<file path="src/rtl/seven_seg_pkg.sv">
// seven_seg_pkg: glyph constants, capture FSM states and an anode-strobe
// helper shared by the 7-segment capture logic and future display encoders.
package seven_seg_pkg;

    // Active-low cathode patterns, bit order {g,f,e,d,c,b,a}
    localparam logic [6:0] SEG_0     = 7'b1000000;
    localparam logic [6:0] SEG_1     = 7'b1111001;
    localparam logic [6:0] SEG_2     = 7'b0100100;
    localparam logic [6:0] SEG_3     = 7'b0110000;
    localparam logic [6:0] SEG_4     = 7'b0011001;
    localparam logic [6:0] SEG_5     = 7'b0010010;
    localparam logic [6:0] SEG_6     = 7'b0000010;
    localparam logic [6:0] SEG_7     = 7'b1111000;
    localparam logic [6:0] SEG_8     = 7'b0000000;
    localparam logic [6:0] SEG_9     = 7'b0010000;
    localparam logic [6:0] SEG_A     = 7'b0001000;
    localparam logic [6:0] SEG_B     = 7'b0000011;
    localparam logic [6:0] SEG_C     = 7'b1000110;
    localparam logic [6:0] SEG_D     = 7'b0100001;
    localparam logic [6:0] SEG_E     = 7'b0000110;
    localparam logic [6:0] SEG_F     = 7'b0001110;
    localparam logic [6:0] SEG_BLANK = 7'b1111111;

    typedef enum logic [1:0] {
        IDLE   = 2'd0,
        SETTLE = 2'd1,
        HOLD   = 2'd2
    } cap_state_t;

    // Position of the lowest low bit of an active-low strobe vector (0 if none).
    // Callers pad unused upper bits with 1s.
    function automatic int onehot_low_idx(input logic [31:0] strobe_n);
        int idx;
        idx = 0;
        for (int i = 31; i >= 0; i--) begin
            if (!strobe_n[i]) idx = i;
        end
        return idx;
    endfunction

endpackage

</file>
<file path="src/rtl/seg_to_hex.sv">
// seg_to_hex: combinational active-low 7-segment glyph to hex nibble decoder.
// Unknown patterns (including blank) decode to nibble 0 with o_valid low.
module seg_to_hex
    import seven_seg_pkg::*;
(
    input  logic [6:0] i_seg,
    output logic       o_valid,
    output logic [3:0] o_nibble
);

    // Glyph lookup; anything not in the hex set is flagged invalid
    always_comb begin
        o_valid  = 1'b1;
        o_nibble = 4'h0;
        case (i_seg)
            SEG_0:   o_nibble = 4'h0;
            SEG_1:   o_nibble = 4'h1;
            SEG_2:   o_nibble = 4'h2;
            SEG_3:   o_nibble = 4'h3;
            SEG_4:   o_nibble = 4'h4;
            SEG_5:   o_nibble = 4'h5;
            SEG_6:   o_nibble = 4'h6;
            SEG_7:   o_nibble = 4'h7;
            SEG_8:   o_nibble = 4'h8;
            SEG_9:   o_nibble = 4'h9;
            SEG_A:   o_nibble = 4'hA;
            SEG_B:   o_nibble = 4'hB;
            SEG_C:   o_nibble = 4'hC;
            SEG_D:   o_nibble = 4'hD;
            SEG_E:   o_nibble = 4'hE;
            SEG_F:   o_nibble = 4'hF;
            default: o_valid  = 1'b0;
        endcase
    end

endmodule

</file>
<file path="src/rtl/seven_seg_capture.sv">
// seven_seg_capture: watches a multiplexed active-low 7-segment scan bus and
// rebuilds the hex value of each digit, with per-digit validity, frame
// completion and scan-error pulses.
// Optional feature: define SEVEN_SEG_CAPTURE_RAW_EN to add raw_seg_out, the
// raw synced cathode pattern of each digit's last capture.
module seven_seg_capture
    import seven_seg_pkg::*;
#(
    parameter int NUM_DIGITS    = 4,
    parameter int SETTLE_CYCLES = 4,
    parameter int CNT_W         = 3
) (
    input  logic                    clk,
    input  logic                    reset,
    input  logic [NUM_DIGITS-1:0]   anode_in,
    input  logic [6:0]              seg_in,
    output logic [4*NUM_DIGITS-1:0] digit_out,
    output logic [NUM_DIGITS-1:0]   digit_valid,
    output logic                    frame_done,
    output logic                    scan_error
`ifdef SEVEN_SEG_CAPTURE_RAW_EN
    ,
    output logic [7*NUM_DIGITS-1:0] raw_seg_out
`endif
);

    localparam int IDX_W  = (NUM_DIGITS > 1) ? $clog2(NUM_DIGITS) : 1;
    localparam int PROG_W = $clog2(NUM_DIGITS + 1);
    localparam logic [IDX_W-1:0]  LAST_IDX  = IDX_W'(NUM_DIGITS - 1);
    localparam logic [PROG_W-1:0] LAST_PROG = PROG_W'(NUM_DIGITS - 1);
    localparam logic [CNT_W-1:0]  CNT_DONE  = CNT_W'(SETTLE_CYCLES);

    logic [NUM_DIGITS-1:0] r_a_meta, r_a_s, r_a_prev;
    logic [6:0]            r_s_meta, r_s_s, r_s_prev;
    cap_state_t            r_state, w_state_next, w_judge_state;
    logic [CNT_W-1:0]      r_cnt, w_cnt_next, w_judge_cnt;
    logic [IDX_W-1:0]      r_expected;
    logic [PROG_W-1:0]     r_progress;
    logic                  r_frame, r_err;

    logic [NUM_DIGITS-1:0] w_zeros;
    logic                  w_any_low, w_onehot, w_multi;
    logic                  w_a_changed, w_s_changed;
    logic                  w_judge_err, w_capture, w_anode_err;
    logic [IDX_W-1:0]      w_idx;
    logic                  w_glyph_ok;
    logic [3:0]            w_nibble;

    // Two-flop synchronizers plus one more stage to detect cycle-to-cycle changes
    always_ff @(posedge clk or negedge reset) begin
        if (!reset) begin
            r_a_meta <= '1;
            r_a_s    <= '1;
            r_a_prev <= '1;
            r_s_meta <= SEG_BLANK;
            r_s_s    <= SEG_BLANK;
            r_s_prev <= SEG_BLANK;
        end else begin
            r_a_meta <= anode_in;
            r_a_s    <= r_a_meta;
            r_a_prev <= r_a_s;
            r_s_meta <= seg_in;
            r_s_s    <= r_s_meta;
            r_s_prev <= r_s_s;
        end
    end

    assign w_zeros     = ~r_a_s;
    assign w_any_low   = |w_zeros;
    assign w_onehot    = w_any_low && ((w_zeros & (w_zeros - NUM_DIGITS'(1))) == '0);
    assign w_multi     = w_any_low && !w_onehot;
    assign w_a_changed = (r_a_s != r_a_prev);
    assign w_s_changed = (r_s_s != r_s_prev);
    assign w_idx       = IDX_W'(onehot_low_idx({{(32 - NUM_DIGITS){1'b1}}, r_a_s}));
    // A multi-low strobe is reported once, when it first appears
    assign w_judge_err = w_multi && w_a_changed;

    seg_to_hex u_seg_to_hex (
        .i_seg    (r_s_s),
        .o_valid  (w_glyph_ok),
        .o_nibble (w_nibble)
    );

    // Fresh judgement of the anode vector: one strobe starts a settle count
    always_comb begin
        w_judge_state = IDLE;
        w_judge_cnt   = '0;
        if (w_onehot) begin
            w_judge_state = SETTLE;
            w_judge_cnt   = CNT_W'(1);
        end
    end

    // Next-state logic: settle, capture once, then hold until the strobe moves
    always_comb begin
        w_state_next = r_state;
        w_cnt_next   = r_cnt;
        w_capture    = 1'b0;
        w_anode_err  = 1'b0;
        case (r_state)
            IDLE: begin
                w_state_next = w_judge_state;
                w_cnt_next   = w_judge_cnt;
                w_anode_err  = w_judge_err;
            end
            SETTLE: begin
                if (w_a_changed || w_s_changed) begin
                    w_state_next = w_judge_state;
                    w_cnt_next   = w_judge_cnt;
                    w_anode_err  = w_judge_err;
                end else if (r_cnt >= CNT_DONE) begin
                    w_capture    = 1'b1;
                    w_state_next = HOLD;
                end else begin
                    w_cnt_next = r_cnt + CNT_W'(1);
                end
            end
            HOLD: begin
                if (w_a_changed) begin
                    w_state_next = w_judge_state;
                    w_cnt_next   = w_judge_cnt;
                    w_anode_err  = w_judge_err;
                end
            end
            default: begin
                w_state_next = IDLE;
                w_cnt_next   = '0;
            end
        endcase
    end

    // FSM state and settle counter registers
    always_ff @(posedge clk or negedge reset) begin
        if (!reset) begin
            r_state <= IDLE;
            r_cnt   <= '0;
        end else begin
            r_state <= w_state_next;
            r_cnt   <= w_cnt_next;
        end
    end

    // Scan-order tracking; frame_done only on a fully in-order 0..N-1 sequence
    always_ff @(posedge clk or negedge reset) begin
        if (!reset) begin
            r_expected <= '0;
            r_progress <= '0;
            r_frame    <= 1'b0;
            r_err      <= 1'b0;
        end else begin
            r_frame <= 1'b0;
            r_err   <= w_anode_err;
            if (w_capture) begin
                if (w_idx != r_expected) begin
                    r_err      <= 1'b1;
                    r_progress <= (w_idx == '0) ? PROG_W'(1) : '0;
                    r_expected <= (w_idx == LAST_IDX) ? '0 : w_idx + IDX_W'(1);
                end else if (w_idx == LAST_IDX) begin
                    r_frame    <= (r_progress == LAST_PROG);
                    r_progress <= '0;
                    r_expected <= '0;
                end else begin
                    r_progress <= (w_idx == '0) ? PROG_W'(1) : r_progress + PROG_W'(1);
                    r_expected <= w_idx + IDX_W'(1);
                end
            end
        end
    end

    assign frame_done = r_frame;
    assign scan_error = r_err;

    generate
        for (genvar gi = 0; gi < NUM_DIGITS; gi++) begin : g_digit
            logic       w_sel;
            logic [3:0] r_nib;
            logic       r_vld;

            assign w_sel = w_capture && (w_idx == IDX_W'(gi));

            // Per-digit capture register, written only when this digit is strobed
            always_ff @(posedge clk or negedge reset) begin
                if (!reset) begin
                    r_nib <= 4'h0;
                    r_vld <= 1'b0;
                end else if (w_sel) begin
                    r_nib <= w_nibble;
                    r_vld <= w_glyph_ok;
                end
            end

            assign digit_out[4*gi +: 4] = r_nib;
            assign digit_valid[gi]      = r_vld;

`ifdef SEVEN_SEG_CAPTURE_RAW_EN
            logic [6:0] r_raw;

            // Raw cathode pattern kept alongside the decoded nibble
            always_ff @(posedge clk or negedge reset) begin
                if (!reset) begin
                    r_raw <= SEG_BLANK;
                end else if (w_sel) begin
                    r_raw <= r_s_s;
                end
            end

            assign raw_seg_out[7*gi +: 7] = r_raw;
`endif
        end
    endgenerate

endmodule

</file>
<file path="config.mk">
export PLATFORM = ihp-sg13g2
export DESIGN_NAME = seven_seg_capture
export DESIGN_NICKNAME = d
export VERILOG_FILES = /design/src/rtl/seven_seg_pkg.sv /design/src/rtl/seg_to_hex.sv /design/src/rtl/seven_seg_capture.sv
export SDC_FILE = /design/constraint.sdc
export NUM_CORES = 1
export LEC_CHECK = 0
export CORE_ASPECT_RATIO = 1.25
export CORE_MARGIN = 20
export CORE_UTILIZATION = 50
export CTS_CLUSTER_SIZE = 8
export DETAILED_ROUTE_END_ITERATION = 10
export DONT_BUFFER_PORTS = 1
export PLACE_DENSITY_LB_ADDON = 0.12
export REMOVE_ABC_BUFFERS = 1
export SLEW_MARGIN = 20
export SYNTH_ARGS = -nofsm -noshare
export SYNTH_HDL_FRONTEND = slang
export SYNTH_SLANG_ARGS = --single-unit
</file>
<file path="constraint.sdc">
create_clock -name clk -period 4.05 [get_ports clk]
set_input_delay 0.405 -clock clk [delete_from_list [all_inputs] [get_ports clk]]
set_output_delay 0.405 -clock clk [all_outputs]
set_load 0.1 [all_outputs]
</file>
<file path="ihp-sg13g2_excerpts/config.mk">
# From ihp-sg13g2/config.mk (excerpt)
# The design's config.mk overrides what is set with ?=.
export DONT_USE_CELLS += \
sg13g2_lgcp_1 \
sg13g2_sighold \
sg13g2_slgcp_1 \
sg13g2_dfrbp_2
export IO_PLACER_V ?= Metal2
export IO_PLACER_H ?= Metal3
export MIN_ROUTING_LAYER    ?= Metal2
export MAX_ROUTING_LAYER    ?= Metal5
</file>
<file path="ihp-sg13g2_excerpts/tech.lef">
# From ihp-sg13g2/lef/sg13g2_tech.lef (excerpt)
LAYER Metal2
  TYPE ROUTING ;
  DIRECTION VERTICAL ;
  PITCH 0.48 ;
  WIDTH 0.20 ;
END Metal2
LAYER Metal3
  TYPE ROUTING ;
  DIRECTION HORIZONTAL ;
  PITCH 0.42 ;
  WIDTH 0.20 ;
END Metal3
LAYER Metal4
  TYPE ROUTING ;
  DIRECTION VERTICAL ;
  PITCH 0.48 ;
  WIDTH 0.20 ;
END Metal4
LAYER Metal5
  TYPE ROUTING ;
  DIRECTION HORIZONTAL ;
  PITCH 0.42 ;
  WIDTH 0.20 ;
END Metal5
# From ihp-sg13g2/lef/sg13g2_stdcell.lef (excerpt)
SITE CoreSite
  CLASS CORE ;
  SIZE 0.48 BY 3.78 ;
END CoreSite
</file>
<file path="ihp-sg13g2_excerpts/setRC.tcl">
# From ihp-sg13g2/setRC.tcl (excerpt)
# kohm/um and pF/um, for estimates until the routed wires are extracted.
set_layer_rc -layer Metal2 -resistance 2.53519E-03 -capacitance 1.69121E-04
set_layer_rc -layer Metal3 -resistance 1.54329E-03 -capacitance 1.82832E-04
set_layer_rc -layer Metal4 -resistance 6.31424E-04 -capacitance 1.66454E-04
set_layer_rc -layer Metal5 -resistance 6.84051E-04 -capacitance 8.57431E-05
set_wire_rc -signal -resistance 2.07259E-03 -capacitance 1.73072E-04
set_wire_rc -clock -resistance 2.48603E-03 -capacitance 1.44812E-04
</file>
<file path="ihp-sg13g2_excerpts/cells.lib">
/* Excerpt of the cell library that the flow read, with its values unchanged. Cells: for some kinds
   of gate, the type with the most instances after synthesis of run 1. It also covers part of the
   worst setup path after layout of run 1. Delay tables are given for some arcs of that path, cut to
   the rows and columns near its slews and loads. Of an arc's conditions, only those that set its
   delay on the path are kept. Further tables are examples, with their first few index points only.
   Other cells, attributes and tables are omitted. */
/* ihp-sg13g2/lib/sg13g2_stdcell_typ_1p20V_25C.lib */
library (sg13g2_stdcell_typ_1p20V_25C) {
  delay_model : table_lookup;
  capacitive_load_unit (1,pf);
  leakage_power_unit : "1pW";
  time_unit : "1ns";
  voltage_unit : "1V";
  nom_temperature : 25;
  nom_voltage : 1.2;
  operating_conditions (sg13g2_stdcell_typ_1p20V_25C) {
    process : 1;
    temperature : 25;
    voltage : 1.2;
  }
  power_lut_template (POWER_7x7ds1) {
    variable_1 : input_transition_time;
    variable_2 : total_output_net_capacitance;
  }
  lu_table_template (TIMING_DELAY_7x7ds1) {
    variable_1 : input_net_transition;
    variable_2 : total_output_net_capacitance;
  }
  power_lut_template (passive_POWER_7x1ds1) {
    variable_1 : input_transition_time;
  }
  cell (sg13g2_buf_1) {
    area : 7.2576;
    pin (X) {
      direction : "output";
      function : "A";
      timing () {
        related_pin : "A";
        timing_sense : positive_unate;
        timing_type : combinational;
        cell_fall (TIMING_DELAY_7x7ds1) {
          index_1 ("0.0186, 0.0966, 0.174");
          index_2 ("0.001, 0.0234, 0.039, 0.0648, 0.108");
          values ( \
            "0.0526983, 0.107891, 0.142774, 0.200168, 0.296146", \
            "0.0854813, 0.142136, 0.177085, 0.234525, 0.330515", \
            "0.105421, 0.163464, 0.198522, 0.256115, 0.352066" \
          );
        }
      }
    }
    pin (A) {
      direction : "input";
      capacitance : 0.00226339;
    }
  }
  cell (sg13g2_dfrbpq_1) {
    area : 48.9888;
    cell_leakage_power : 510.516;
    pin (Q) {
      direction : "output";
      function : "IQ";
    }
    pin (CLK) {
      direction : "input";
      capacitance : 0.00276968;
      internal_power () {
        rise_power (passive_POWER_7x1ds1) {
          index_1 ("0.0186, 0.0966, 0.174");
          values ( \
            "0.0110468, 0.0106605, 0.0106869" \
          );
        }
      }
    }
    pin (D) {
      direction : "input";
      capacitance : 0.00141962;
    }
    pin (RESET_B) {
      direction : "input";
      capacitance : 0.00508666;
    }
    ff (IQ,IQN) {
      clear : "RESET_B'";
      clocked_on : "CLK";
      next_state : "D";
    }
  }
  cell (sg13g2_inv_1) {
    area : 5.4432;
    cell_leakage_power : 63.0032;
    pin (Y) {
      direction : "output";
      function : "!(A)";
    }
    pin (A) {
      direction : "input";
      capacitance : 0.00286745;
    }
  }
  cell (sg13g2_mux2_1) {
    area : 18.144;
    pin (X) {
      direction : "output";
      function : "(!S*A0)+(S*A1)";
      timing () {
        related_pin : "S";
        timing_sense : negative_unate;
        timing_type : combinational;
        when : "(A0 * !A1)";
        cell_rise (TIMING_DELAY_7x7ds1) {
          index_1 ("0.0966, 0.174, 0.3294");
          index_2 ("0.001, 0.0234");
          values ( \
            "0.148863, 0.218209", \
            "0.169573, 0.238893", \
            "0.198968, 0.268352" \
          );
        }
      }
    }
    pin (A0) {
      direction : "input";
      capacitance : 0.00278055;
    }
    pin (A1) {
      direction : "input";
      capacitance : 0.00288461;
    }
    pin (S) {
      direction : "input";
      capacitance : 0.00505031;
    }
  }
  cell (sg13g2_nand2_1) {
    area : 7.2576;
    cell_leakage_power : 81.2456;
    pin (Y) {
      direction : "output";
      function : "!(A*B)";
    }
    pin (A) {
      direction : "input";
      capacitance : 0.00288593;
    }
    pin (B) {
      direction : "input";
      capacitance : 0.00297812;
    }
  }
  cell (sg13g2_nand4_1) {
    area : 10.8864;
    pin (Y) {
      direction : "output";
      function : "!(A*B*C*D)";
      timing () {
        related_pin : "C";
        timing_sense : negative_unate;
        timing_type : combinational;
        cell_fall (TIMING_DELAY_7x7ds1) {
          index_1 ("0.0186, 0.0966, 0.174");
          index_2 ("0.001, 0.0234, 0.039");
          values ( \
            "0.0791897, 0.257114, 0.379621", \
            "0.10484, 0.287102, 0.410026", \
            "0.122763, 0.31317, 0.436788" \
          );
        }
      }
    }
    pin (A) {
      direction : "input";
      capacitance : 0.00287103;
    }
    pin (B) {
      direction : "input";
      capacitance : 0.00301034;
    }
    pin (C) {
      direction : "input";
      capacitance : 0.00302907;
    }
    pin (D) {
      direction : "input";
      capacitance : 0.00299934;
    }
  }
  cell (sg13g2_o21ai_1) {
    area : 9.072;
    cell_leakage_power : 126.64;
    pin (Y) {
      direction : "output";
      function : "!((A1+A2)*B1)";
      internal_power () {
        related_pin : "B1";
        rise_power (POWER_7x7ds1) {
          index_1 ("0.0186, 0.0966");
          index_2 ("0.001, 0.0234");
          values ( \
            "0.00172614, 0.00224959", \
            "0.00156982, 0.00200902" \
          );
        }
      }
    }
    pin (A1) {
      direction : "input";
      capacitance : 0.00337155;
    }
    pin (A2) {
      direction : "input";
      capacitance : 0.0033406;
    }
    pin (B1) {
      direction : "input";
      capacitance : 0.00320963;
    }
  }
  cell (sg13g2_or2_1) {
    area : 9.072;
    pin (X) {
      direction : "output";
      function : "(A+B)";
      timing () {
        related_pin : "A";
        timing_sense : positive_unate;
        timing_type : combinational;
        cell_fall (TIMING_DELAY_7x7ds1) {
          index_1 ("0.0966, 0.174");
          index_2 ("0.0234, 0.039, 0.0648");
          values ( \
            "0.187558, 0.223618, 0.281505", \
            "0.209748, 0.246085, 0.304107" \
          );
        }
      }
    }
    pin (A) {
      direction : "input";
      capacitance : 0.00246875;
    }
    pin (B) {
      direction : "input";
      capacitance : 0.00229712;
    }
  }
  cell (sg13g2_xnor2_1) {
    area : 14.5152;
    pin (Y) {
      direction : "output";
      function : "!(A^B)";
      timing () {
        related_pin : "B";
        timing_sense : positive_unate;
        timing_type : combinational;
        when : "A";
        cell_rise (TIMING_DELAY_7x7ds1) {
          index_1 ("0.0966, 0.174, 0.3294");
          index_2 ("0.001, 0.0234");
          values ( \
            "0.100331, 0.168662", \
            "0.121679, 0.190904", \
            "0.151833, 0.223555" \
          );
        }
      }
    }
    pin (A) {
      direction : "input";
      capacitance : 0.00562179;
    }
    pin (B) {
      direction : "input";
      capacitance : 0.00508831;
    }
  }
}
</file>
# The excerpt's cells in the synthesized netlist of run 1
[synth_cells_by_type]
columns = ["cell", "count", "area_um2"]
rows = [
  ["dfrbpq_1", 65, 3184.3],
  ["o21ai_1", 35, 317.5],
  ["inv_1", 19, 103.4],
  ["nand2_1", 17, 123.4],
  ["mux2_1", 13, 235.9],
  ["xnor2_1", 11, 159.7],
  ["nand4_1", 11, 119.8],
  ["buf_1", 11, 79.8],
  ["or2_1", 8, 72.6],
  ["other types (20)", 90, 957.8],
  ["all cells", 280, 5354.1],
]

# Worst setup path after layout of run 1, arc by arc
# With extracted wires. A load is pins plus wire; the timer also models wire resistance, so a delay can differ from the table's value at that load.
[layout_path_start]
path_kind = "reg2reg"
launch_clock_arrival_ns = 0.3282
[layout_path_arcs]
columns = ["cell", "arc", "edges", "wire_delay_in_ns", "input_slew_ns", "fanout", "load_cap_pF", "cell_delay_ns"]
rows = [
  ["dfrbpq_1", "CLK->Q", "rise->rise", 0.0000, 0.0320, 7, 0.0309, 0.2487],
  ["xnor2_1", "B->Y", "rise->rise", 0.0003, 0.1307, 1, 0.0070, 0.1282],
  ["nand4_1", "C->Y", "rise->fall", 0.0001, 0.1004, 5, 0.0205, 0.2643],
  ["or4_1", "A->X", "fall->fall", 0.0003, 0.2518, 5, 0.0234, 0.3339],
  ["buf_1", "A->X", "fall->fall", 0.0002, 0.1050, 8, 0.0299, 0.1588],
  ["buf_1", "A->X", "fall->fall", 0.0003, 0.0988, 8, 0.0407, 0.1811],
  ["or2_1", "A->X", "fall->fall", 0.0005, 0.1309, 5, 0.0277, 0.2071],
  ["mux2_1", "S->X", "fall->rise", 0.0004, 0.1002, 1, 0.0018, 0.1522],
]
[layout_capture]
arrival_time_ns = 2.0046
required_ns = 4.2584
path_slack_ns = 2.2538

==> results.rst, run 1 <==
.. list-table::
   :header-rows: 1

   * - Metric
     - Value
   * - Result of the run
     - finished with violations
   * - Failing checks
     - fanout limit
   * - R2R Setup Slk
     - 2.25 ns
   * - Part of the power in combinational logic
     - 2.9%
   * - Metal2 Wirelength
     - 4449 µm
   * - Total of fill cells in the finished design
     - about 550
   * - Worst slew margin
     - between 80% and 90%
   * - Final worst path period share
     - 44.35%
   * - Filler-free cell count of the finished design
     - 307
   * - Clock tree from TritonCTS
     - done
   * - Cell accounting for the most synthesized area
     - dfrbpq_1
   * - Initial standard-cell utilization of the core
     - 53.00%
   * - Hold path endpoint
     - r_a_meta[2]$_DFF_PN1_
   * - Post-synthesis sequential element count
     - 65
   * - Max-cap viol count
     - 0
   * - Cells along the critical path
     - xnor2_1 -> nand4_1 -> or4_1 -> buf_1 -> buf_1 -> or2_1 -> mux2_1
   * - Largest stage delay on the critical path
     - 0.33 ns
   * - Clock insertion delay at the later pin of the skew report
     - 0.33 ns
   * - Die extent in x
     - between 100 and 150 µm
   * - Post-CTS setup buffer count
     - 0
   * - Setup total negative slack
     - 0 ns
   * - Proportion of total power due to net switching
     - 15.60%
   * - Mapped cell area
     - between 5000 and 6000 µm²
   * - Maximum vdd ir drop
     - roughly 0.0021 V
   * - Worst path buffer plus inverter count
     - 2
   * - Sequential cell fraction of total power
     - 62.5%
   * - Seq/Total Area, Yosys
     - between 50% and 60%
   * - Clock Skew
     - 0.003343 ns
   * - Internal cell power
     - 1202 µW
   * - Mean area per synthesized cell
     - 19.12 µm²
   * - Worst Reg-to-Reg Cells
     - 7
   * - Critical Path Sink Type
     - register
   * - Number of cells upsized or downsized after cts
     - 0
   * - Largest fanout on the critical path
     - 8
   * - Area overhead of the layout relative to synthesis
     - 6.642%
   * - Slew of the pin with the lowest slew margin
     - 0.4671 ns
   * - Well-tap cell count
     - 0
   * - Power per unit of standard cell area
     - 249.5 nW/µm²
   * - Vias
     - between 1,500 and 2,000
   * - Post-DRT Antenna Nets
     - 0
   * - Share of the synthesized area in the top cell type
     - 59.47%
   * - Net Switching
     - 222.3 µW
   * - Final critical path time including I/O delays and setup
     - 1.796 ns
   * - Routability Congestion
     - 0.5007
   * - H-tree levels
     - 4
   * - Number of buffers inserted during clock tree synthesis
     - 17
   * - Antenna violations before repair
     - 0
   * - Remaining global-route overflow
     - 0
   * - Largest net degree at the start of global routing
     - 66
   * - Pins over their fanout limit
     - 1
   * - Routed wire length per instance
     - 26.30 µm
   * - First-pass GRT wire length
     - about 13,000 µm
   * - Total count of hold-check failures in the final report
     - 0
   * - CTS root buf
     - buf_4
   * - Die area
     - 20,640 µm²
   * - Vertical extent of the die
     - between 150 and 200 µm
   * - Most frequent cells in the layout
     - dfrbpq_1, o21ai_1, inv_1
   * - Worst Min Path Start
     - anode_in[2]
   * - Predominant post-synthesis flop cell
     - dfrbpq_1
   * - Kind of path behind the tightest hold check
     - in2reg
   * - Path length in cells of the critical path
     - 7
   * - Port Buffers
     - 0
   * - Startpoint of the lowest-slack register-to-register path
     - r_a_s[0]$_DFF_PN1_
   * - Deepest clock path buffer count
     - 2
   * - Top-Level Pins
     - 35
   * - Class of the most critical setup path
     - reg2reg
   * - Critical path arrival
     - ~2 ns
   * - Setup repair after global routing missed its margin
     - false
   * - Number of failing setup endpoints in the final timing report
     - 0
   * - Syn Inst Count
     - between 200 and 300
   * - Crit-path leading delay family
     - simple AND/OR/NAND/NOR gates
   * - Critical register-to-register path endpoint
     - g_digit[3].r_nib[2]$_DFFE_PN0P_
   * - Yosys warns
     - 1
   * - DRC violation count after routing
     - 0
   * - Vias in the first global route
     - about 2,000
   * - Req. time, crit path
     - 4.26 ns
   * - Number of DRC violations after detailed-routing iteration 0
     - about 110
   * - Post-synth cell types
     - 29
   * - Top cells by area, synth
     - dfrbpq_1, o21ai_1, mux2_1, xnor2_1, nand2_1
   * - Fraction of final layout cells with drive strength greater than 1
     - 6.189%
   * - Total global-route track usage
     - under 10%
   * - Most used cell, CP
     - buf_1
   * - Wire length on Metal4
     - 114 µm
   * - Fin. max-slew vios
     - 0
   * - Number of nets in the final layout
     - about 300
   * - Commonest non-fill, non-tap cell in the layout
     - dfrbpq_1
   * - Leakage power
     - 0.3025 µW
   * - Site row count
     - 29
   * - Master of the slowest instance on the critical path
     - or4_1
   * - Area of the core region
     - around 10,000 µm²
   * - Hold Path Depth
     - 1
   * - Placed cell count
     - 275
   * - Number of buffers inserted for hold repair after clock tree synthesis
     - 0
   * - Peak clock frequency supported by timing
     - 556.7 MHz
   * - Fraction of power consumed by the clock network
     - 34.6%
   * - Final routed wirelength across all metal layers
     - 8074 µm
   * - Vias per Instance
     - 6.456
   * - Count of inserted antenna diode cells
     - 0
   * - Number of optimization iterations in the first detailed-route pass
     - 4
   * - HPWL after DPL
     - 5800 µm
   * - CTS Sinks
     - 65
   * - Total Metal3 wirelength after detailed routing
     - 3503 µm
   * - Post-CTS clock slew at the launch and capture registers of the worst setup and hold paths
     - 0.03 ns
   * - Startpoint types
     - register
## cell type report
cell class,count,area [µm²],share of cell area (%)
Multi-Input combinational cell,176,1840,32.22
Clock buffer,17,391.9,6.864
Inverter,19,103.4,1.811
Timing Repair Buffer,15,108.9,1.907
Clock inverter,15,81.65,1.430
Sequential cell,65,3184,55.77
## sequential cells by signal, summed over array words and instances, names as in the netlist
name / count
r_a_prev: 4
r_progress: 3
frame_done: 1
g_digit.r_vld: 4
r_s_meta: 7
r_a_s: 4
r_a_meta: 4
g_digit.r_nib: 16
scan_error: 1
r_s_prev: 7
r_cnt: 3
r_s_s: 7
r_expected: 2
r_state: 2
## per-layer routing
layer | global-route usage [%] | vias up | share of wire [%]
Metal1 | - | 1058 | -
Metal2 | 15.08 | 895 | 55
Metal3 | 9.028 | 25 | 43
Metal4 | 0 | 4 | 1.4
Metal5 | 0 | - | 0.074
## synthesized netlist by cell type, drive strengths merged, types with 8 or more instances
master  instances
o21ai          35
mux2           13
nor2b           8
nand4          11
xnor2          11
inv            19
dfrbpq         65
a21oi           9
nor2           12
or2             8
buf            20
nand2          17
## how the worst max path moves through the flow
stage	slack, ns	endpoint	from
after floorplan	2.50	g_digit[3].r_nib[1]$_DFFE_PN0P_	r_a_s[0]$_DFF_PN1_
after global placement	2.32	g_digit[3].r_vld$_DFFE_PN0P_	r_a_s[3]$_DFF_PN1_
after detailed placement	2.28	g_digit[3].r_nib[2]$_DFFE_PN0P_	r_a_s[0]$_DFF_PN1_
after CTS	2.25	g_digit[3].r_vld$_DFFE_PN0P_	r_a_s[0]$_DFF_PN1_
after global routing	2.11	g_digit[3].r_vld$_DFFE_PN0P_	r_a_s[0]$_DFF_PN1_
final	2.25	g_digit[3].r_nib[2]$_DFFE_PN0P_	r_a_s[0]$_DFF_PN1_
## power by group through the flow
| stage | Combinational, µW | Clock, µW | Sequential [µW] |
|---|---|---|---|
| after floorplan | 26.5 | 0 | 899 |
| after global placement | 41.1 | 0 | 898 |
| after detailed placement | 40.9 | 0 | 898 |
| after CTS | 41.2 | 505 | 890 |
| after global routing | 46.3 | 536 | 891 |
| final | 41.4 | 493 | 890 |
## stage by stage
| step | setup WS (ns) | power, µW | utilization (%) | cell area [µm²] | hold slack, ns |
|---|---|---|---|---|---|
| after floorplan | 2.505 | 925.9 | - | 5127 | 0.1836 |
| after global placement | 2.324 | 939.4 | 51.83 | 5236 | 0.1844 |
| after detailed placement | 2.283 | 939.1 | 51.83 | 5236 | 0.1842 |
| after CTS | 2.248 | 1436 | 56.52 | 5710 | 0.1086 |
| after global routing | 2.108 | 1473 | 56.52 | 5710 | 0.07222 |
| final | 2.254 | 1425 | 56.52 | 5710 | 0.1216 |
## cells by family (layout without fill, tap and decap cells)
| kind of cell | count (synthesis) | in the layout | synth area share [%] |
|---|---|---|---|
| buf+inv | 39 | 66 | 6.168 |
| compound gates | 55 | 55 | 9.960 |
| flops | 65 | 65 | 59.47 |
| mux | 13 | 13 | 4.405 |
| xor+xnor | 13 | 13 | 3.524 |
| simple gates | 95 | 95 | 16.47 |
No activity file was read; power rests on OpenSTA's default activity.
==> run 2: changes to the inputs <==
- ABC_AREA: not set -> 1
- clock period: 4.05 -> 1.4 ns (I/O delays scaled with it)
==> results.rst, run 2 <==
.. list-table::
   :header-rows: 1

   * - Metric
     - Value
   * - Post-synthesis compound-gate area fraction
     - roughly 2.6%
   * - Post-Place Worst Slack
     - ~0.036 ns
   * - Largest fanout on the critical path
     - 6
   * - Port Buffers
     - 0
   * - Internal cell power
     - 3494 µW
   * - Fraction of power consumed by the clock network
     - 34.5%
   * - Final worst path period share
     - about nine tenths
   * - Post-CTS clock slew at the launch and capture registers of the worst setup and hold paths
     - 0.03 ns
   * - H-tree levels
     - 4
   * - Setup repair after global routing missed its margin
     - false
   * - Critical path arrival
     - 1.48 ns
   * - CTS root buf
     - buf_4
   * - Total count of hold-check failures in the final report
     - 0
   * - Area overhead of the layout relative to synthesis
     - 17.40%
   * - Largest stage delay on the critical path
     - 0.21 ns
   * - Placement-stage cell area
     - approximately 5600 µm²
   * - Slew of the pin with the lowest slew margin
     - 0.4338 ns
   * - Worst Reg-to-Reg Cells
     - 9
   * - Remaining global-route overflow
     - 0
   * - Startpoint of the lowest-slack register-to-register path
     - r_s_s[6]$_DFF_PN1_
   * - Count of inserted antenna diode cells
     - 0
   * - Number of DRC violations after detailed-routing iteration 0
     - 175
   * - Cells along the critical path
     - inv_1 -> buf_1 -> nor2_1 -> nand3_1 -> buf_1 -> and3_1 -> nand2_1 -> nand3_1 -> nand2_1
   * - Number of buffers inserted during clock tree synthesis
     - 17
   * - Startpoint types
     - register
   * - Deepest clock path buffer count
     - 2
   * - Post-DRT Antenna Nets
     - 0
   * - Proportion of total power due to net switching
     - between 10% and 20%
   * - Max-cap viol count
     - 0
   * - Net Switching
     - 669.8 µW
   * - Mapped cell area
     - between 5000 and 6000 µm²
   * - Placed cell count
     - 361
   * - Yosys warns
     - 1
   * - Commonest non-fill, non-tap cell in the layout
     - nand2_1
   * - Clock insertion delay at the later pin of the skew report
     - roughly 0.33 ns
   * - Routability Congestion
     - a little under 0.5
   * - Final routed wirelength across all metal layers
     - slightly above 8000 µm
   * - Site row count
     - 30
   * - Filler-free cell count of the finished design
     - between 400 and 500
   * - Top cells by area, synth
     - dfrbpq_1, nand2_1, nand3_1, nor2_1, inv_1
   * - Vias in the first global route
     - approximately 2,300
   * - Peak clock frequency supported by timing
     - 789.7 MHz
   * - Mean area per synthesized cell
     - 16.25 µm²
   * - Worst slew margin
     - just over 80%
   * - Most frequent cells in the layout
     - nand2_1, dfrbpq_1, inv_1
   * - HPWL after DPL
     - 5709 µm
   * - Share of cell area taken by muxes after synthesis
     - 0%
   * - Power per unit of standard cell area
     - 655.3 nW/µm²
   * - Crit-path leading delay family
     - simple AND/OR/NAND/NOR gates
   * - Most frequently used cell type in the post-synthesis netlist
     - nand2_1
   * - Flip-flop count of the largest register after layout
     - 16
   * - Area of the core region
     - between 10,000 and 15,000 µm²
   * - Fin. max-slew vios
     - 0
   * - Number of nets in the final layout
     - around 400
   * - Combinational family with the most area after synthesis
     - simple AND/OR/NAND/NOR gates
   * - Req. time, crit path
     - 1.61 ns
   * - Parity-gate share of the synthesized area counting xor and xnor cells
     - 4.559%
   * - DRC violation count after routing
     - 0
   * - Vertical extent of the die
     - 156.3 µm
   * - CTS Sinks
     - 65
   * - Clock tree from TritonCTS
     - done
   * - Cell accounting for the most synthesized area
     - dfrbpq_1
   * - Antenna violations before repair
     - 0
   * - Leakage power
     - between 0.2 and 0.3 µW
   * - Number of failing setup endpoints in the final timing report
     - 0
   * - Sequential cell fraction of total power
     - about three fifths
   * - Predominant post-synthesis flop cell
     - dfrbpq_1
   * - Fraction of final layout cells with drive strength greater than 1
     - 10.54%
   * - Biggest register
     - g_digit.r_nib
   * - Largest net degree at the start of global routing
     - 66
   * - Die extent in x
     - 133.1 µm
   * - Share of the synthesized area in the top cell type
     - 58.83%
   * - First-pass GRT wire length
     - between 10,000 and 15,000 µm
   * - Result of the run
     - finished with violations
   * - Initial standard-cell utilization of the core
     - 51.52%
   * - Seq/Total Area, Yosys
     - 58.83%
   * - Final design area excluding fillers
     - 6354 µm²
   * - Critical Path Sink Type
     - register
   * - Well-tap cell count
     - 0
   * - Post-synth cell types
     - 23
   * - Worst path buffer plus inverter count
     - 3
   * - Top cells by count, synth
     - nand2_1, dfrbpq_1, inv_1, nor2_1, nand3_1
   * - Routed wire length per instance
     - 20.05 µm
   * - Syn Inst Count
     - approximately 330
   * - Top-Level Pins
     - 35
   * - Vias per Instance
     - around 5.5
   * - Pins over their fanout limit
     - 2
   * - Vias
     - 2,240
   * - Total global-route track usage
     - 6.016%
   * - Kind of path behind the tightest hold check
     - in2async
   * - Part of the power in combinational logic
     - 3.8%
   * - Class of the most critical setup path
     - reg2reg
   * - Number of optimization iterations in the first detailed-route pass
     - 4
   * - Simple-gate share of the synthesized area
     - 28.66%
   * - Maximum vdd ir drop
     - between 0.005 and 0.006 V
   * - Master of the slowest instance on the critical path
     - dfrbpq_2
   * - Failing checks
     - fanout limit
   * - Critical register-to-register path endpoint
     - g_digit[1].r_nib[2]$_DFFE_PN0P_
   * - Post-synthesis sequential element count
     - 65
   * - Die area
     - 20,800 µm²
   * - Final critical path time including I/O delays and setup
     - 1.266 ns
   * - Clock Skew
     - 0.002417 ns
   * - PnR worst setup slack
     - 0.1337 ns
   * - R2R Setup Slk
     - approximately 0.13 ns
==> run 2: changes by cell type in the layout (fill, tap and decap cells not counted), sizes merged, moves of 8 or more <==
cell and delta:
nand2 +85, nand3 +25, o21ai -25, buf +24, nor2 +23, inv +19
mux2 -13, dlygate4sd3 +11, nand4 -8
==> run 2: worst max-delay path by stage <==
| stage | cells after the start | end | slack, ns | startpoint |
|---|---|---|---|---|
| 5_1_grt | 11 | g_digit[3].r_vld$_DFFE_PN0P_ | 0.02 | r_s_s[6]$_DFF_PN1_ |
| 3_5_place_dp | 10 | g_digit[3].r_nib[3]$_DFFE_PN0P_ | 0.04 | r_s_s[0]$_DFF_PN1_ |
| 2_1_floorplan | 8 | g_digit[3].r_nib[0]$_DFFE_PN0P_ | -0.15 | r_a_s[0]$_DFF_PN1_ |
| 6_report | 9 | g_digit[1].r_nib[2]$_DFFE_PN0P_ | 0.13 | r_s_s[6]$_DFF_PN1_ |
| 3_3_place_gp | 10 | g_digit[3].r_nib[3]$_DFFE_PN0P_ | 0.07 | r_s_s[5]$_DFF_PN1_ |
| 4_1_cts | 10 | g_digit[3].r_nib[3]$_DFFE_PN0P_ | 0.02 | r_s_s[0]$_DFF_PN1_ |
==> run 2: stage by stage <==
stage / setup TNS [ns] / utilization, % / total power, µW / hold slack, ns
2_1_floorplan: -2.812 / - / 2669 / 0.1836
3_3_place_gp: 0 / 53.39 / 2696 / 0.1841
3_5_place_dp: 0 / 53.39 / 2698 / 0.1842
4_1_cts: 0 / 59.60 / 4167 / -0.07819
5_1_grt: 0 / 60.48 / 4307 / 0.02316
6_report: 0 / 60.48 / 4164 / 0.05469
==> run 2: cells by family (layout without fill, tap and decap cells) <==
| group | count (synthesis) | after routing |
|---|---|---|
| flip-flops | 65 | 65 |
| buffers and inverters | 45 | 120 |
| AND/OR/NAND/NOR | 191 | 191 |
| XOR/XNOR | 17 | 17 |
| AO/OA/AOI/OAI | 15 | 15 |
==> run 2: per-layer routing <==
| layer | track usage (%) | share of wire, % | wire length (µm) |
|---|---|---|---|
| Metal4 | 0 | 2.0 | 162 |
| Metal3 | 8.803 | 42 | 3400 |
| Metal5 | 0 | 0 | 0 |
| Metal2 | 16.27 | 56 | 4618 |
==> run 2: power groups by stage <==
stage / clock, µW / sequential [µW] / combinational (µW)
after floorplan: 0 / 2590 / 83.7
after CTS: 1470 / 2570 / 128
after global routing: 1560 / 2570 / 177
after global placement: 0 / 2590 / 108
final: 1440 / 2570 / 157
after detailed placement: 0 / 2590 / 109
==> run 2: final cells by class <==
| cell class | instances | area (µm²) |
|---|---|---|
| Multi-Input combinational cell | 223 | 1938 |
| Sequential cell | 65 | 3199 |
| Clock inverter | 15 | 81.65 |
| Timing Repair Buffer | 50 | 537.1 |
| Clock buffer | 17 | 391.9 |
| Inverter | 38 | 206.8 |
| Fill cell | 547 | 4151 |
==> run 2: repair_timing <==
item / CTS / global route
gates resized for setup: 0 / 10
endpoints found under the setup margin: 0 / 26
hold endpoints to repair: 76 / 65
setup buffers: 0 / 3
hold buffers: 11 / 1
==> run 2: worst reg2reg max path, delay by kind of cell (launching register included) <==
kind                   cells  stage delay, ns
DFF                        1            0.21
buffers and inverters      3            0.23
and+or+nand+nor            6            0.71
==> run 3: changes to the inputs <==
- ABC_AREA: 1 -> 0
==> results.rst, run 3 (same netlist as run 1, synthesis figures left out) <==
.. list-table::
   :header-rows: 1

   * - Metric
     - Value
   * - Critical Path Sink Type
     - register
   * - Cells along the critical path
     - xnor2_1 -> nand4_1 -> or4_1 -> buf_4 -> buf_1 -> or2_1 -> o21ai_1
   * - Slew of the pin with the lowest slew margin
     - 0.4330 ns
   * - Area taken by multi-input logic gates
     - 1840 µm²
   * - Fraction of power consumed by the clock network
     - between 30% and 40%
   * - Biggest register
     - g_digit.r_nib
   * - Class of the most critical setup path
     - reg2reg
   * - Largest fanout on the critical path
     - 8
   * - Fraction of final layout cells with drive strength greater than 1
     - 7.843%
   * - Routability Congestion
     - 0.5114
   * - Clock Skew
     - between 0.005 and 0.006 ns
   * - Initial standard-cell utilization of the core
     - between 50% and 60%
   * - Part of the power in combinational logic
     - 4.4%
   * - Post-CTS setup buffer count
     - 0
   * - Final critical path time including I/O delays and setup
     - approximately 1.3 ns
   * - Placed cell count
     - 312
   * - Filler-free cell count of the finished design
     - 357
   * - Routed wire length per instance
     - 23.75 µm
   * - Port Buffers
     - 0
   * - Power per unit of standard cell area
     - 670.1 nW/µm²
   * - HPWL after DPL
     - 6143 µm
   * - Startpoint types
     - register
   * - CTS Sinks
     - 65
   * - Commonest non-fill, non-tap cell in the layout
     - dfrbpq_1
   * - Final routed wirelength across all metal layers
     - 8478 µm
   * - Clock tree from TritonCTS
     - done
   * - Sequential cell fraction of total power
     - 61.4%
   * - Worst hold slack
     - 0.1945 ns
   * - Failing checks
     - fanout limit
   * - Vias
     - roughly 2,200
   * - CTS root buf
     - buf_4
   * - Deepest clock path buffer count
     - 2
   * - Metal2 Wirelength
     - 4634 µm
   * - Number of nets in the final layout
     - 357
   * - Maximum vdd ir drop
     - 0.004603 V
   * - Kind of path behind the tightest hold check
     - reg2reg
   * - Post-Place Worst Slack
     - 0.01268 ns
   * - Pins over their fanout limit
     - 2
   * - Result of the run
     - finished with violations
   * - Remaining global-route overflow
     - 0
   * - Leakage power
     - 0.2826 µW
   * - Internal cell power
     - 3508 µW
   * - Net Switching
     - around 670 µW
   * - Site row count
     - 29
   * - Vertical extent of the die
     - 155.7 µm
   * - Worst slew margin
     - 82.73%
   * - Setup repair after global routing missed its margin
     - false
   * - Area overhead of the layout relative to synthesis
     - 16.54%
   * - Count of inserted antenna diode cells
     - 0
   * - Post-CTS clock slew at the launch and capture registers of the worst setup and hold paths
     - 0.03 ns
   * - Proportion of total power due to net switching
     - about 16%
   * - Total of fill cells in the finished design
     - 508
   * - Crit-path leading delay family
     - simple AND/OR/NAND/NOR gates
   * - Fin. max-slew vios
     - 0
   * - Die extent in x
     - roughly 130 µm
   * - PnR worst setup slack
     - about 0.10 ns
   * - DRC violation count after routing
     - 0
   * - Number of buffers inserted during clock tree synthesis
     - 17
   * - Final design area excluding fillers
     - 6240 µm²
   * - H-tree levels
     - 4
   * - Master of the slowest instance on the critical path
     - or4_1
   * - Total count of hold-check failures in the final report
     - 0
   * - Well-tap cell count
     - 0
   * - Clock insertion delay at the later pin of the skew report
     - about 0.33 ns
   * - Worst path buffer plus inverter count
     - 2
   * - Number of optimization iterations in the first detailed-route pass
     - 4
   * - Antenna violations before repair
     - 0
   * - Placement-stage cell area
     - around 5500 µm²
   * - Largest net degree at the start of global routing
     - 66
   * - Top-Level Pins
     - 35
   * - Req. time, crit path
     - 1.60 ns
   * - Total Metal3 wirelength after detailed routing
     - 3621 µm
   * - Largest stage delay on the critical path
     - 0.23 ns
   * - Vias in the first global route
     - 2,243
   * - Flip-flop count of the largest register after layout
     - 16
   * - Total global-route track usage
     - 6.106%
   * - Max-cap viol count
     - 0
   * - Post-DRT Antenna Nets
     - 0
   * - Area of the core region
     - roughly 10,000 µm²
   * - Storage cell area
     - 3186 µm²
   * - Peak clock frequency supported by timing
     - 770.2 MHz
   * - First-pass GRT wire length
     - 13,720 µm
   * - Vias per Instance
     - slightly above 6
   * - Final core utilization
     - between 60% and 70%
   * - Most frequent cells in the layout
     - dfrbpq_1, buf_1, o21ai_1
   * - Number of DRC violations after detailed-routing iteration 0
     - 141
   * - Number of failing setup endpoints in the final timing report
     - 0
   * - Final worst path period share
     - 92.74%
   * - Critical path arrival
     - 1.50 ns
   * - Die area
     - between 20,000 and 25,000 µm²
   * - Wire length on Metal4
     - 222 µm
## run 3: layer usage
layer / GRT usage (%) / part of all wire [%]
Metal4: 0 / 2.6
Metal5: 0 / 0
Metal2: 15.91 / 55
Metal3: 9.372 / 43
## run 3: power groups by stage
| stage | clock network (µW) | registers (µW) | logic (µW) |
|---|---|---|---|
| global route | 1540 | 2570 | 207 |
| CTS | 1460 | 2570 | 153 |
| global placement | 0 | 2590 | 133 |
| detailed placement | 0 | 2590 | 134 |
| finish | 1430 | 2570 | 185 |
| floorplan | 0 | 2600 | 76.6 |
## run 3: worst paths after layout
| check | start | to | slack (ns) | depth (start not counted) |
|---|---|---|---|---|
| worst max-delay path | r_s_s[3]$_DFF_PN1_ | g_digit[0].r_nib[0]$_DFFE_PN0P_ | 0.10 | 7 |
| worst min-delay path | r_s_meta[0]$_DFF_PN1_ | r_s_s[0]$_DFF_PN1_ | 0.19 | 0 |
| worst max register to register | r_s_s[3]$_DFF_PN1_ | g_digit[0].r_nib[0]$_DFFE_PN0P_ | 0.10 | 7 |
| worst min register to register | r_s_meta[0]$_DFF_PN1_ | r_s_s[0]$_DFF_PN1_ | 0.19 | 0 |
| max in group asynchronous | reset | r_progress[2]$_DFFE_PN0P_ | 0.85 | 2 |
| min in group asynchronous | reset | g_digit[0].r_nib[1]$_DFFE_PN0P_ | 0.50 | 2 |
## run 3: area by class of cell
class / instances / area share [%]
Clock buffer: 17 / 6.281
Inverter: 19 / 1.657
Timing Repair Buffer: 65 / 10.21
Multi-Input combinational cell: 176 / 29.49
Sequential cell: 65 / 51.06
Clock inverter: 15 / 1.309
## run 3: repair_timing
item | CTS | global route
hold buffers | 11 | 2
setup endpoints to repair | 0 | 19
hold endpoints to repair | 76 | 65
gates resized for setup | 0 | 3
## run 3: through the flow
step	TNS, ns	total power, µW
6_report	0	4181
5_1_grt	0	4313
4_1_cts	0	4183
3_5_place_dp	0	2724
3_3_place_gp	0	2724
2_1_floorplan	-2.049	2678
